## src/rtl/dsr_frame_feeder.sv

```systemverilog
// dsr_frame_feeder: byte FIFO feeding a downstream sequencer frame by frame, with done/timeout handling
//
// Ports:
//   clk          - clock, rising edge
//   rst          - asynchronous active-high reset
//   in_valid     - upstream byte valid
//   in_data      - upstream byte
//   in_ready     - FIFO not full
//   dsr_start    - registered one-cycle frame start (high during LAUNCH)
//   dsr_data     - registered byte stream to the sequencer
//   dsr_done     - frame-complete pulse, honoured only in FEED
//   busy         - FSM not in IDLE
//   timeout_err  - registered one-cycle pulse, high in the first RECOVER cycle
//   frame_cnt    - completed frames (wraps)
//   err_cnt      - timeouts (wraps)
//
// Build option: define DSR_FEEDER_STATS_EN to build frame_cnt/err_cnt counters;
// otherwise both outputs are tied to 8'h00.
module dsr_frame_feeder #(
    parameter int          DEPTH        = 4,
    parameter int          TIMEOUT      = 64,
    parameter int          RECOVER_CYC  = 4,
    parameter logic [7:0]  RECOVER_BYTE = 8'h17
) (
    input  logic       clk,
    input  logic       rst,
    input  logic       in_valid,
    input  logic [7:0] in_data,
    output logic       in_ready,
    output logic       dsr_start,
    output logic [7:0] dsr_data,
    input  logic       dsr_done,
    output logic       busy,
    output logic       timeout_err,
    output logic [7:0] frame_cnt,
    output logic [7:0] err_cnt
);
    localparam int AW = $clog2(DEPTH);
    localparam int TW = $clog2(TIMEOUT + 1);
    localparam int RW = $clog2(RECOVER_CYC + 1);

    typedef enum logic [1:0] {IDLE, LAUNCH, FEED, RECOVER} state_t;

    state_t        state_q, state_d;
    logic [7:0]    mem_q [DEPTH];
    logic [AW:0]   wr_q, wr_d, rd_q, rd_d;
    logic [TW-1:0] tmo_q, tmo_d;
    logic [RW-1:0] rec_q, rec_d;
    logic [7:0]    data_q, data_d;
    logic          start_q, start_d, terr_q, terr_d;
    logic          empty, full, push, pop, done_hit, tmo_hit;

    // Pointers carry one extra wrap bit so full and empty are distinguishable.
    assign empty       = wr_q == rd_q;
    assign full        = (wr_q ^ rd_q) == {1'b1, {AW{1'b0}}};
    assign in_ready    = !full;
    assign push        = in_valid && !full;
    assign busy        = state_q != IDLE;
    assign dsr_start   = start_q;
    assign dsr_data    = data_q;
    assign timeout_err = terr_q;

    // Done takes priority over an expiring timeout in the same cycle.
    assign done_hit = state_q == FEED && dsr_done;
    assign tmo_hit  = state_q == FEED && !dsr_done && tmo_q == TW'(TIMEOUT - 1);

    always_comb begin
        state_d = state_q;
        rd_d    = rd_q;
        tmo_d   = tmo_q;
        rec_d   = rec_q;
        data_d  = data_q;
        terr_d  = 1'b0;
        pop     = 1'b0;
        wr_d    = wr_q + {{AW{1'b0}}, push};
        case (state_q)
            IDLE:    state_d = empty ? IDLE : LAUNCH;
            LAUNCH: begin
                pop     = 1'b1;
                tmo_d   = '0;
                state_d = FEED;
            end
            FEED: begin
                if (done_hit) begin
                    tmo_d   = '0;
                    state_d = IDLE;
                end else if (tmo_hit) begin
                    tmo_d   = '0;
                    rec_d   = '0;
                    data_d  = RECOVER_BYTE;
                    terr_d  = 1'b1;
                    state_d = RECOVER;
                end else begin
                    pop   = !empty;
                    tmo_d = tmo_q + 1'b1;
                end
            end
            RECOVER: begin
                rec_d   = rec_q + 1'b1;
                state_d = rec_q == RW'(RECOVER_CYC - 1) ? IDLE : RECOVER;
            end
            default: state_d = IDLE;
        endcase
        if (pop) begin
            data_d = mem_q[rd_q[AW-1:0]];
            rd_d   = rd_q + 1'b1;
        end
        start_d = state_d == LAUNCH;
    end

    always_ff @(posedge clk) begin
        if (push)
            mem_q[wr_q[AW-1:0]] <= in_data;
    end

    always_ff @(posedge clk or posedge rst) begin
        if (rst) begin
            state_q <= IDLE;
            wr_q    <= '0;
            rd_q    <= '0;
            tmo_q   <= '0;
            rec_q   <= '0;
            data_q  <= 8'h00;
            start_q <= 1'b0;
            terr_q  <= 1'b0;
        end else begin
            state_q <= state_d;
            wr_q    <= wr_d;
            rd_q    <= rd_d;
            tmo_q   <= tmo_d;
            rec_q   <= rec_d;
            data_q  <= data_d;
            start_q <= start_d;
            terr_q  <= terr_d;
        end
    end

`ifdef DSR_FEEDER_STATS_EN
    logic [7:0] frame_q, frame_d, err_q, err_d;

    always_comb begin
        frame_d = frame_q + {7'd0, done_hit};
        err_d   = err_q + {7'd0, tmo_hit};
    end

    always_ff @(posedge clk or posedge rst) begin
        if (rst) begin
            frame_q <= 8'h00;
            err_q   <= 8'h00;
        end else begin
            frame_q <= frame_d;
            err_q   <= err_d;
        end
    end

    assign frame_cnt = frame_q;
    assign err_cnt   = err_q;
`else
    assign frame_cnt = 8'h00;
    assign err_cnt   = 8'h00;
`endif
endmodule

```

## config.mk

```make
export PLATFORM = ihp-sg13g2
export DESIGN_NAME = dsr_frame_feeder
export DESIGN_NICKNAME = d
export VERILOG_FILES = /design/src/rtl/dsr_frame_feeder.sv
export SDC_FILE = /design/constraint.sdc
export NUM_CORES = 1
export LEC_CHECK = 0
export ABC_AREA = 0
export BUFFER_PORTS_ARGS = -buffer_cell sg13g2_buf_2
export CAP_MARGIN = 0
export CORE_UTILIZATION = 53
export CTS_BUF_LIST = sg13g2_buf_16
export CTS_CLUSTER_DIAMETER = 120
export DETAILED_ROUTE_END_ITERATION = 8
export PLACE_DENSITY = 0.8
export SYNTH_ARGS = -nofsm -noshare
export SYNTH_HDL_FRONTEND = slang
export SYNTH_SLANG_ARGS = --single-unit
```

## constraint.sdc

```tcl
create_clock -name clk -period 1.38 [get_ports clk]
set_input_delay 0.069 -clock clk [delete_from_list [all_inputs] [get_ports clk]]
set_output_delay 0.069 -clock clk [all_outputs]
set_load 0.01 [all_outputs]
```

==> metrics, run 1 <==
run status complete, but fails checks; failing checks fanout limit; post-synthesis xor/xnor area fraction 2.797%; FF+latch count, synth 60; largest family of logic cells by synthesized area multiplexers; final worst-path cycle share 93.50%; TAP cells 0; H-tree depth 4; antenna-violating nets left 0; Fin Hold WS 0.07556 ns; mux cell area share after synthesis 19.86%; Std-Cell Rows 25; Slew headroom 87.16%; die height 134.0 µm; Critical Path Max Stage Delay 0.34 ns; synthesized instance count 237; area delta synth->final 23.64%; maximum vdd drop 10.22 mV; Final Slew Violations 0; number of remaining DRC errors 0; vias per cell 5.682; CTS Sinks 60; Avg Cell Area, Syn 21.90 µm²; Final Setup Violations 0; TritonCTS clock tree built; final hold violations 0; die width 134.0 µm; # resized after CTS 0; Starting Density 55.80%; Final nets 328; CP max FO 8; Layout Utilization 69.00%; critical path cell sequence xor2_1 > or3_1 > nand2_1 > or3_1 > mux2_1; power after layout 8195 µW; core box area 9299 µm²; Routed WL 8501 µm; Clk Latency, worst-skew pair 0.21 ns; drt pass-1 iters 4; Layout Cells excl Fill 318; largest net degree at the start of global routing 17; ranking of synthesized cells by area dfrbpq_1 (57%), mux2_1 (14%), mux4_1 (5.9%); fraction of layout cells with a size suffix above 1 16.04%; unrepaired setup endpoints after global routing false; Netlist cell types 33; Fin Setup TNS 0 ns; nature of the critical path endpoint register; Pwr Density 1277 nW/µm²; dpl cells 296; Routed WL per cell 26.73 µm; worst endpoint required time 1.47 ns; IO Count 40; Hold/Removal Path Class in -> reg; max-fanout violation count 1; clock-pin slew on the worst setup and hold paths 0.02 ns; die footprint 17,940 µm²; CTS buffer count 17; number of global-route vias before repair 1,941; diodes inserted 0; PortBufs 23; Synth Cell Area 5189 µm²; leak pwr 0.2365 µW; fin crit period 1.290 ns; Slowest-stage cell, CP or3_1; grt ovf 0; Critical Path Most Common Cell or3_1; Synth top area share 56.64%; actual slew at the worst max-slew pin 0.3221 ns; compound-gate portion of the synthesized area 5.243%; initial antenna violation count 0; number of max-cap violations 0; GPL Wtd Cong 0.4671; synthesized-area fraction occupied by and/or/nand/nor cells 9.511%; CTS root buffer buf_16; CP arrival 1.38 ns; DR vias 1,807; post-DP HPWL 6174 µm; Setup CP Type reg -> reg; Clock Skews 0.008195 ns; total global-route track usage 7.001%; maximum clock path buffer count 2; yosys warns 1; Setup crit start kind register; Initial DRC Count 128; Fmax 775.0 MHz; cell taking the most area after synthesis dfrbpq_1; hold_buf cts 0; post-synthesis sequential area ratio 56.64%; first-pass GRT wire length 13,280 µm
cell type report:
cell class,count,area [µm²]
Tie cell,48,348.4
Clock buffer,17,771.1
Sequential cell,60,2939
Fill cell,390,2883
Inverter,9,48.99
Timing Repair Buffer,40,344.7
Clock inverter,4,21.77
Multi-Input combinational cell,140,1941
power breakdown:
part / total [µW] / switching, µW / internal (µW)
clock: 2410 / 629 / 1780
sequential: 3800 / 329 / 3470
combinational: 1990 / 832 / 1160
total: 8190 / 1790 / 6410
synth_stat cells:
cell,number
a21o_1,4
a21oi_1,9
a22oi_1,2
and2_1,1
buf_1,18
buf_2,2
buf_4,4
buf_8,1
dfrbpq_1,60
dlygate4sd2_1,1
inv_1,9
mux2_1,40
mux4_1,8
nand2_1,12
nand2_2,1
nand2b_1,2
nand2b_2,1
nand3_1,4
nand3b_1,1
nand4_1,1
nor2_1,9
nor2b_1,5
nor3_1,7
nor3_2,1
o21ai_1,13
or2_1,2
or2_2,3
or3_1,3
or3_2,1
tiehi,1
tielo,1
xnor2_1,5
xor2_1,5
stage by stage:
| step | worst slack, ns | instance area (µm²) |
|---|---|---|
| 2_1_floorplan | 0.3078 | 5523 |
| 3_3_place_gp | 0.1703 | 5616 |
| 3_5_place_dp | 0.1177 | 5616 |
| 4_1_cts | 0.09185 | 6408 |
| 5_1_grt | 0.003447 | 6416 |
| 6_report | 0.08976 | 6416 |
flip-flops by register name (all words and copies together) (netlist names):
name and cells:
timeout_err 1, mem_q 32, wr_q 3, dsr_data 8, state_q 2, rd_q 3
tmo_q 7, rec_q 3, dsr_start 1
placed cells by master, fill, tap and decap left out, types with 12 or more instances in the layout:
cell      synthesis  routed
buf_1            18      13
buf_16            0      17
buf_2             2      26
dfrbpq_1         60      60
inv_1             9      13
mux2_1           40      40
nand2_1          12      12
o21ai_1          13      13
tiehi             1      32
tielo             1      16
repair_timing:
action | in CTS | in global routing
endpoints found under the setup margin | 0 | 1
endpoints found under the hold margin | 0 | 0
setup buffers | 0 | 1
cell families after synthesis:
family / count (synthesis)
flip-flops: 60
AND/OR/NAND/NOR: 54
multiplexers: 48
buffers and inverters: 35
AO/OA/AOI/OAI: 28
XOR/XNOR: 10
other: 2
final timing paths:
| kind | slack (ns) | to | from | depth (start not counted) |
|---|---|---|---|---|
| setup / recovery | 0.09 | mem_q[0][0] | wr_q[0] | 5 |
| hold / removal | 0.08 | mem_q[0][6] | in_data[6] | 2 |
| setup reg to reg | 0.09 | mem_q[0][0] | wr_q[0] | 5 |
| hold reg to reg | 0.29 | tmo_q[6] | tmo_q[6] | 2 |
| max in group asynchronous | 0.96 | tmo_q[4] | rst | 3 |
| min in group asynchronous | 0.12 | state_q[0] | rst | 2 |
critical path, delay by kind of cell (launching register included):
family / cells / cell delay (ns)
XOR/XNOR: 1 / 0.16
multiplexers: 1 / 0.19
flip-flops: 1 / 0.24
AND/OR/NAND/NOR: 3 / 0.59
metal layers:
metal	share of wire (%)	wire length [µm]	GRT usage (%)	vias up
Metal4	1.5	124	0	0
Metal5	0	0	0	-
Metal3	40	3416	10.01	23
Metal1	-	-	-	975
Metal2	58	4960	19.10	809
No activity file was read; power rests on OpenSTA's default activity.
==> run 2: changes to the inputs <==
--- a/config.mk
+++ b/config.mk
@@ -8,11 +8,11 @@
 export ABC_AREA = 0
 export BUFFER_PORTS_ARGS = -buffer_cell sg13g2_buf_2
 export CAP_MARGIN = 0
-export CORE_UTILIZATION = 53
+export CORE_UTILIZATION = 57
 export CTS_BUF_LIST = sg13g2_buf_16
 export CTS_CLUSTER_DIAMETER = 120
 export DETAILED_ROUTE_END_ITERATION = 8
-export PLACE_DENSITY = 0.8
+export PLACE_DENSITY = 0.86
 export SYNTH_ARGS = -nofsm -noshare
 export SYNTH_HDL_FRONTEND = slang
 export SYNTH_SLANG_ARGS = --single-unit
==> metrics, run 2 (synthesized netlist as in run 1, its figures left out) <==
run status complete, but fails checks; failing checks fanout limit; Net Sw Frac 21.50% (-0.33 points); final instance area 6418 µm² (about the same); maximum clock path buffer count 2 (unchanged); max reg flops 32 (unchanged); hold depth 2 (unchanged); Starting Density 60.19% (+4.4 points); hold endpoint mem_q[2][0]; Clk network pwr share 29.4% (about the same); placed cell area 5621 µm² (about the same); diodes inserted 0 (unchanged); fin crit period 1.247 ns (-0.04325 ns); largest net degree at the start of global routing 17 (unchanged); multi-input logic area 1943 µm² (about the same); hold path start in_data[0]; CTS root buffer buf_16; setup slack, reg-to-reg 0.13 ns (+0.04 ns); antenna-violating nets left 0 (unchanged); drt pass-1 iters 4 (unchanged); clock-pin slew on the worst setup and hold paths 0.02 ns (about the same); grt ovf 0 (unchanged); worst endpoint required time 1.47 ns (about the same); number of remaining DRC errors 0 (unchanged); sequential cell area 2939 µm² (unchanged); number of fill cells 345 (-12%); CP arrival 1.33 ns (-0.05 ns); IO Count 40 (unchanged); Hold/Removal Path Class in -> reg; die width 130.4 µm (-2.6%); first-pass GRT wire length 13,160 µm (-0.87%); H-tree depth 4 (unchanged); actual slew at the worst max-slew pin 0.2941 ns (-0.02797 ns); unrepaired setup endpoints after global routing false; final hold violations 0 (unchanged); sequential share of power 46.4% (about the same); area delta synth->final 23.67% (about the same); final worst-path cycle share 90.36% (-3.1 points); DR vias 1,841 (+1.9%); post-DP HPWL 6112 µm (-1.0%); vias per cell 5.789 (+1.9%); dpl cells 297 (+0.34%); Slew headroom 88.27% (+1.1 points); GPL Wtd Cong 0.4947 (+5.9%); TAP cells 0 (unchanged); TritonCTS clock tree built; CTS buffer count 17 (unchanged); Fin Setup TNS 0 ns (unchanged); most common cell after layout, fill and taps aside dfrbpq_1; Comb power frac 24.1% (about the same); Routed WL per cell 25.93 µm (-3.0%); Clk Latency, worst-skew pair 0.21 ns (about the same); number of global-route vias before repair 1,946 (+0.26%); Layout Cells excl Fill 318 (unchanged); total global-route track usage 7.132% (+0.13 points); fraction of layout cells with a size suffix above 1 16.35% (+0.31 points); Final nets 328 (unchanged); CP max FO 8 (unchanged); DP Worst Slack 0.09680 ns (-0.02087 ns); worst reg2reg startpoint wr_q[0]; number of max-cap violations 0 (unchanged); PortBufs 23 (unchanged); Final Setup Violations 0 (unchanged); maximum vdd drop 5.632 mV (-45%); die height 130.4 µm (-2.6%); max-fanout violation count 1 (unchanged); Routed WL 8245 µm (-3.0%); worst r2r path cells 5 (unchanged); Pwr Density 1271 nW/µm² (-0.47%); Setup CP Type reg -> reg; Std-Cell Rows 24 (-4.0%); Final Slew Violations 0 (unchanged); die footprint 17,010 µm² (-5.2%); nature of the critical path endpoint register; Initial DRC Count 152 (+19%); CTS Sinks 60 (unchanged); Fmax 801.9 MHz (+3.5%); commonest non-fill, non-tap cells in the layout dfrbpq_1 (60), mux2_1 (40), tiehi (32), buf_2 (26), buf_16 (17); Worst Setup Slack, final 0.1330 ns (+0.04325 ns); switching pwr 1754 µW (-1.9%); Clock Skews 0.008164 ns (-0.00003102 ns); initial antenna violation count 0 (unchanged); core box area 8622 µm² (-7.3%); R2R Path End mem_q[0][7]; leak pwr 0.1907 µW (-19%); Setup crit start kind register; Internal 6404 µW (about the same)
[run 2: final cells by class]
| cell class | instances | share of cell area [%] |
|---|---|---|
| Clock buffer | 17 | 12.02 |
| Clock inverter | 4 | 0.3393 |
| Inverter | 9 | 0.7634 |
| Multi-Input combinational cell | 140 | 30.28 |
| Sequential cell | 60 | 45.80 |
| Tie cell | 48 | 5.428 |
| Timing Repair Buffer | 40 | 5.372 |
[run 2: stage by stage]
step | hold WS, ns | util (%) | power [µW]
3_5_place_dp | 0.2758 | 65.19 | 5759
6_report | 0.07511 | 74.43 | 8158
3_3_place_gp | 0.2681 | 65.19 | 5676
4_1_cts | 0.06250 | 74.39 | 8207
5_1_grt | 0.06461 | 74.43 | 8508
2_1_floorplan | 0.2002 | - | 5305
[run 2: routing by layer]
metal | routed length [µm] | GRT usage (%)
Metal2 | 4762 | 19.29
Metal3 | 3257 | 10.19
Metal4 | 226 | 0.2740
Metal5 | 0 | 0
[run 2: worst max-delay path: stages, from the launching register on]
cell	delay, ns
dfrbpq_1	0.23
xor2_1	0.15
or3_1	0.14
nand2_1	0.11
or3_1	0.31
mux2_1	0.19
[run 2: how the worst max path moves through the flow]
stage / end / slack [ns] / start / cells after the start
CTS: dsr_data[7] / 0.06 / tmo_q[2] / 6
finish: mem_q[0][7] / 0.13 / wr_q[0] / 5
detailed placement: dsr_data[7] / 0.1 / tmo_q[2] / 6
global placement: dsr_data[1] / 0.14 / tmo_q[2] / 6
floorplan: mem_q[0][0] / 0.31 / wr_q[0] / 6
global route: mem_q[0][7] / 0.02 / wr_q[0] / 5
[run 2: timing repair]
| item | in CTS | in global routing |
|---|---|---|
| gates resized for setup | 0 | 2 |
| setup endpoints to repair | 0 | 4 |
| setup buffers | 0 | 0 |
| hold buffers | 0 | 0 |
[run 2: power by group through the flow]
stage / sequential, µW / combinational [µW] / clock [µW]
finish: 3790 / 1970 / 2400
floorplan: 3720 / 1590 / 0
CTS: 3790 / 1990 / 2430
detailed placement: 3800 / 1960 / 0
global route: 3850 / 2150 / 2500
global placement: 3780 / 1900 / 0
==> run 3: changes to the inputs <==
==> constraint.sdc (replaced) <==
create_clock -name clk -period 1.25 [get_ports clk]
set_input_delay 0.0625 -clock clk [delete_from_list [all_inputs] [get_ports clk]]
set_output_delay 0.0625 -clock clk [all_outputs]
set_load 0.01 [all_outputs]
==> metrics, run 3 (synthesized netlist as in run 1, its figures left out) <==
run status complete, but fails checks; failing checks fanout limit; number of global-route vias before repair 1,981 (+1.8%); max layer used Metal4; Routed WL per cell 26.11 µm (+0.72%); Final Setup Violations 0 (unchanged); Worst Path Buf+Inv 1 (+1); maximum clock path buffer count 2 (unchanged); Metal2 WL 4958 µm (+4.1%); IO Count 40 (unchanged); final worst-path cycle share 96.51% (+6.2 points); Final Slew Violations 0 (unchanged); CTS root buffer buf_16; Metal4 Wirelength 278 µm (+23%); commonest non-fill, non-tap cells in the layout dfrbpq_1 (58), mux2_1 (40), tiehi (32), buf_2 (28), buf_1 (24); first-pass GRT wire length 13,460 µm (+2.2%); DR vias 1,925 (+4.6%); delay-heaviest family, CP simple AND/OR/NAND/NOR gates; fin crit period 1.206 ns (-0.04058 ns); CTS buffer count 17 (unchanged); number of remaining DRC errors 0 (unchanged); drt pass-1 iters 4 (unchanged); GPL Wtd Cong 0.4897 (-1.0%); most common cell after layout, fill and taps aside dfrbpq_1; die width 130.4 µm (unchanged); Pwr Density 1392 nW/µm² (+9.5%); DR WL Metal3 3459 µm (+6.2%); largest net degree at the start of global routing 17 (unchanged); WP depth 6 (+1); number of max-cap violations 0 (unchanged); die footprint 17,010 µm² (unchanged); Fmax 828.9 MHz (+3.4%); clock-pin slew on the worst setup and hold paths 0.02 ns (about the same); Worst Setup Slack, final 0.04360 ns (-0.08942 ns); grt ovf 0 (unchanged); Std-Cell Rows 24 (unchanged); vias per cell 5.781 (-0.15%); maximum vdd drop 18.72 mV (+230%); total global-route track usage 7.261% (+0.13 points); antenna-violating nets left 0 (unchanged); dpl cells 307 (+3.4%); Critical Path Max Stage Delay 0.22 ns (-0.09 ns); leak pwr 0.1867 µW (-2.1%); hold_buf cts 0 (unchanged); critical path cell sequence xor2_1 > or3_1 > nand3_1 > or2_1 > buf_8 > mux2_1; CP Capture Point mem_q[3][1]; Clock Skews 0.004954 ns (-0.003211 ns); final hold violations 0 (unchanged); TritonCTS clock tree built; Slowest-stage cell, CP dfrbpq_1; die height 130.4 µm (unchanged); actual slew at the worst max-slew pin 0.2390 ns (-0.05513 ns); CP arrival 1.30 ns (-0.03 ns); Slew headroom 90.47% (+2.2 points); core box area 8622 µm² (unchanged); max-fanout violation count 1 (unchanged); R2R Path End mem_q[3][1]; max reg flops 32 (unchanged); Clk Latency, worst-skew pair 0.21 ns (about the same); Setup crit start kind register; DP Worst Slack -0.006541 ns (-0.1033 ns); PortBufs 23 (unchanged); H-tree depth 4 (unchanged); worst r2r path cells 6 (+1); Layout Cells excl Fill 333 (+4.7%); TAP cells 0 (unchanged); Fin Hold WS 0.06847 ns (-0.006643 ns); fraction of layout cells with a size suffix above 1 17.72% (+1.4 points); Final nets 343 (+4.6%); setup slack, reg-to-reg 0.04 ns (-0.09 ns); crit path from wr_q[1]; worst endpoint required time 1.34 ns (-0.13 ns); Setup CP Type reg -> reg; Hold/Removal Path Class in -> reg; nature of the critical path endpoint register; worst reg2reg startpoint wr_q[1]; Routed WL 8696 µm (+5.5%); diodes inserted 0 (unchanged); initial antenna violation count 0 (unchanged); CTS Sinks 60 (unchanged); post-DP HPWL 6111 µm (about the same); Initial DRC Count 160 (+5.3%); CP max FO 8 (unchanged); area delta synth->final 26.40%; final instance area 6559 µm² (+2.2%); Starting Density 60.19% (unchanged); placed cell area 5710 µm² (+1.6%)
run 3: cell count changes in the layout (fill, tap and decap cells not counted), sizes merged:
cell / before / now
buf: 57 / 72
run 3: worst min-delay path by stage:
stage | from | to | slack, ns | cells after the start
3_5_place_dp | tmo_q[6] | tmo_q[6] | 0.28 | 2
3_3_place_gp | tmo_q[6] | tmo_q[6] | 0.27 | 2
5_1_grt | in_data[6] | mem_q[1][6] | 0.05 | 2
6_report | in_data[1] | mem_q[1][1] | 0.07 | 2
4_1_cts | in_data[7] | mem_q[3][7] | 0.06 | 2
2_1_floorplan | in_data[0] | mem_q[1][0] | 0.19 | 1
run 3: layer usage:
metal / vias to the layer above / global-route usage, %
Metal4: 0 / 0.4933
Metal3: 42 / 10.39
Metal1: 1008 / -
Metal5: - / 0
Metal2: 875 / 19.40
run 3: what timing repair did:
action                                  in CTS  in global routing
setup buffers                                2                  3
gates cloned                                 0                  0
resized for setup                            0                  8
endpoints found under the setup margin       2                 19
pin swaps                                    1                  3
run 3: power by group:
group          switching (µW)  internal [µW]
sequential                358           3830
clock                     694           1970
combinational             944           1340
total                    2000           7140
run 3: final cells by class:
type	instances	area, µm²
multi-input cells	140	1945
clock buffers	17	771.1
inverters	9	48.99
tie cells	48	348.4
fillers	328	2063
flip-flops and latches	60	2943
repair buffers	55	480.8
clock inverters	4	21.77
run 3: through the flow:
step	setup TNS [ns]	util [%]	total power, µW
after detailed placement	-0.007739	66.22	6419
after global routing	-0.006090	76.07	9497
after floorplan	0	-	5857
after CTS	0	75.61	9142
final	0	76.07	9132
after global placement	0	66.22	6329
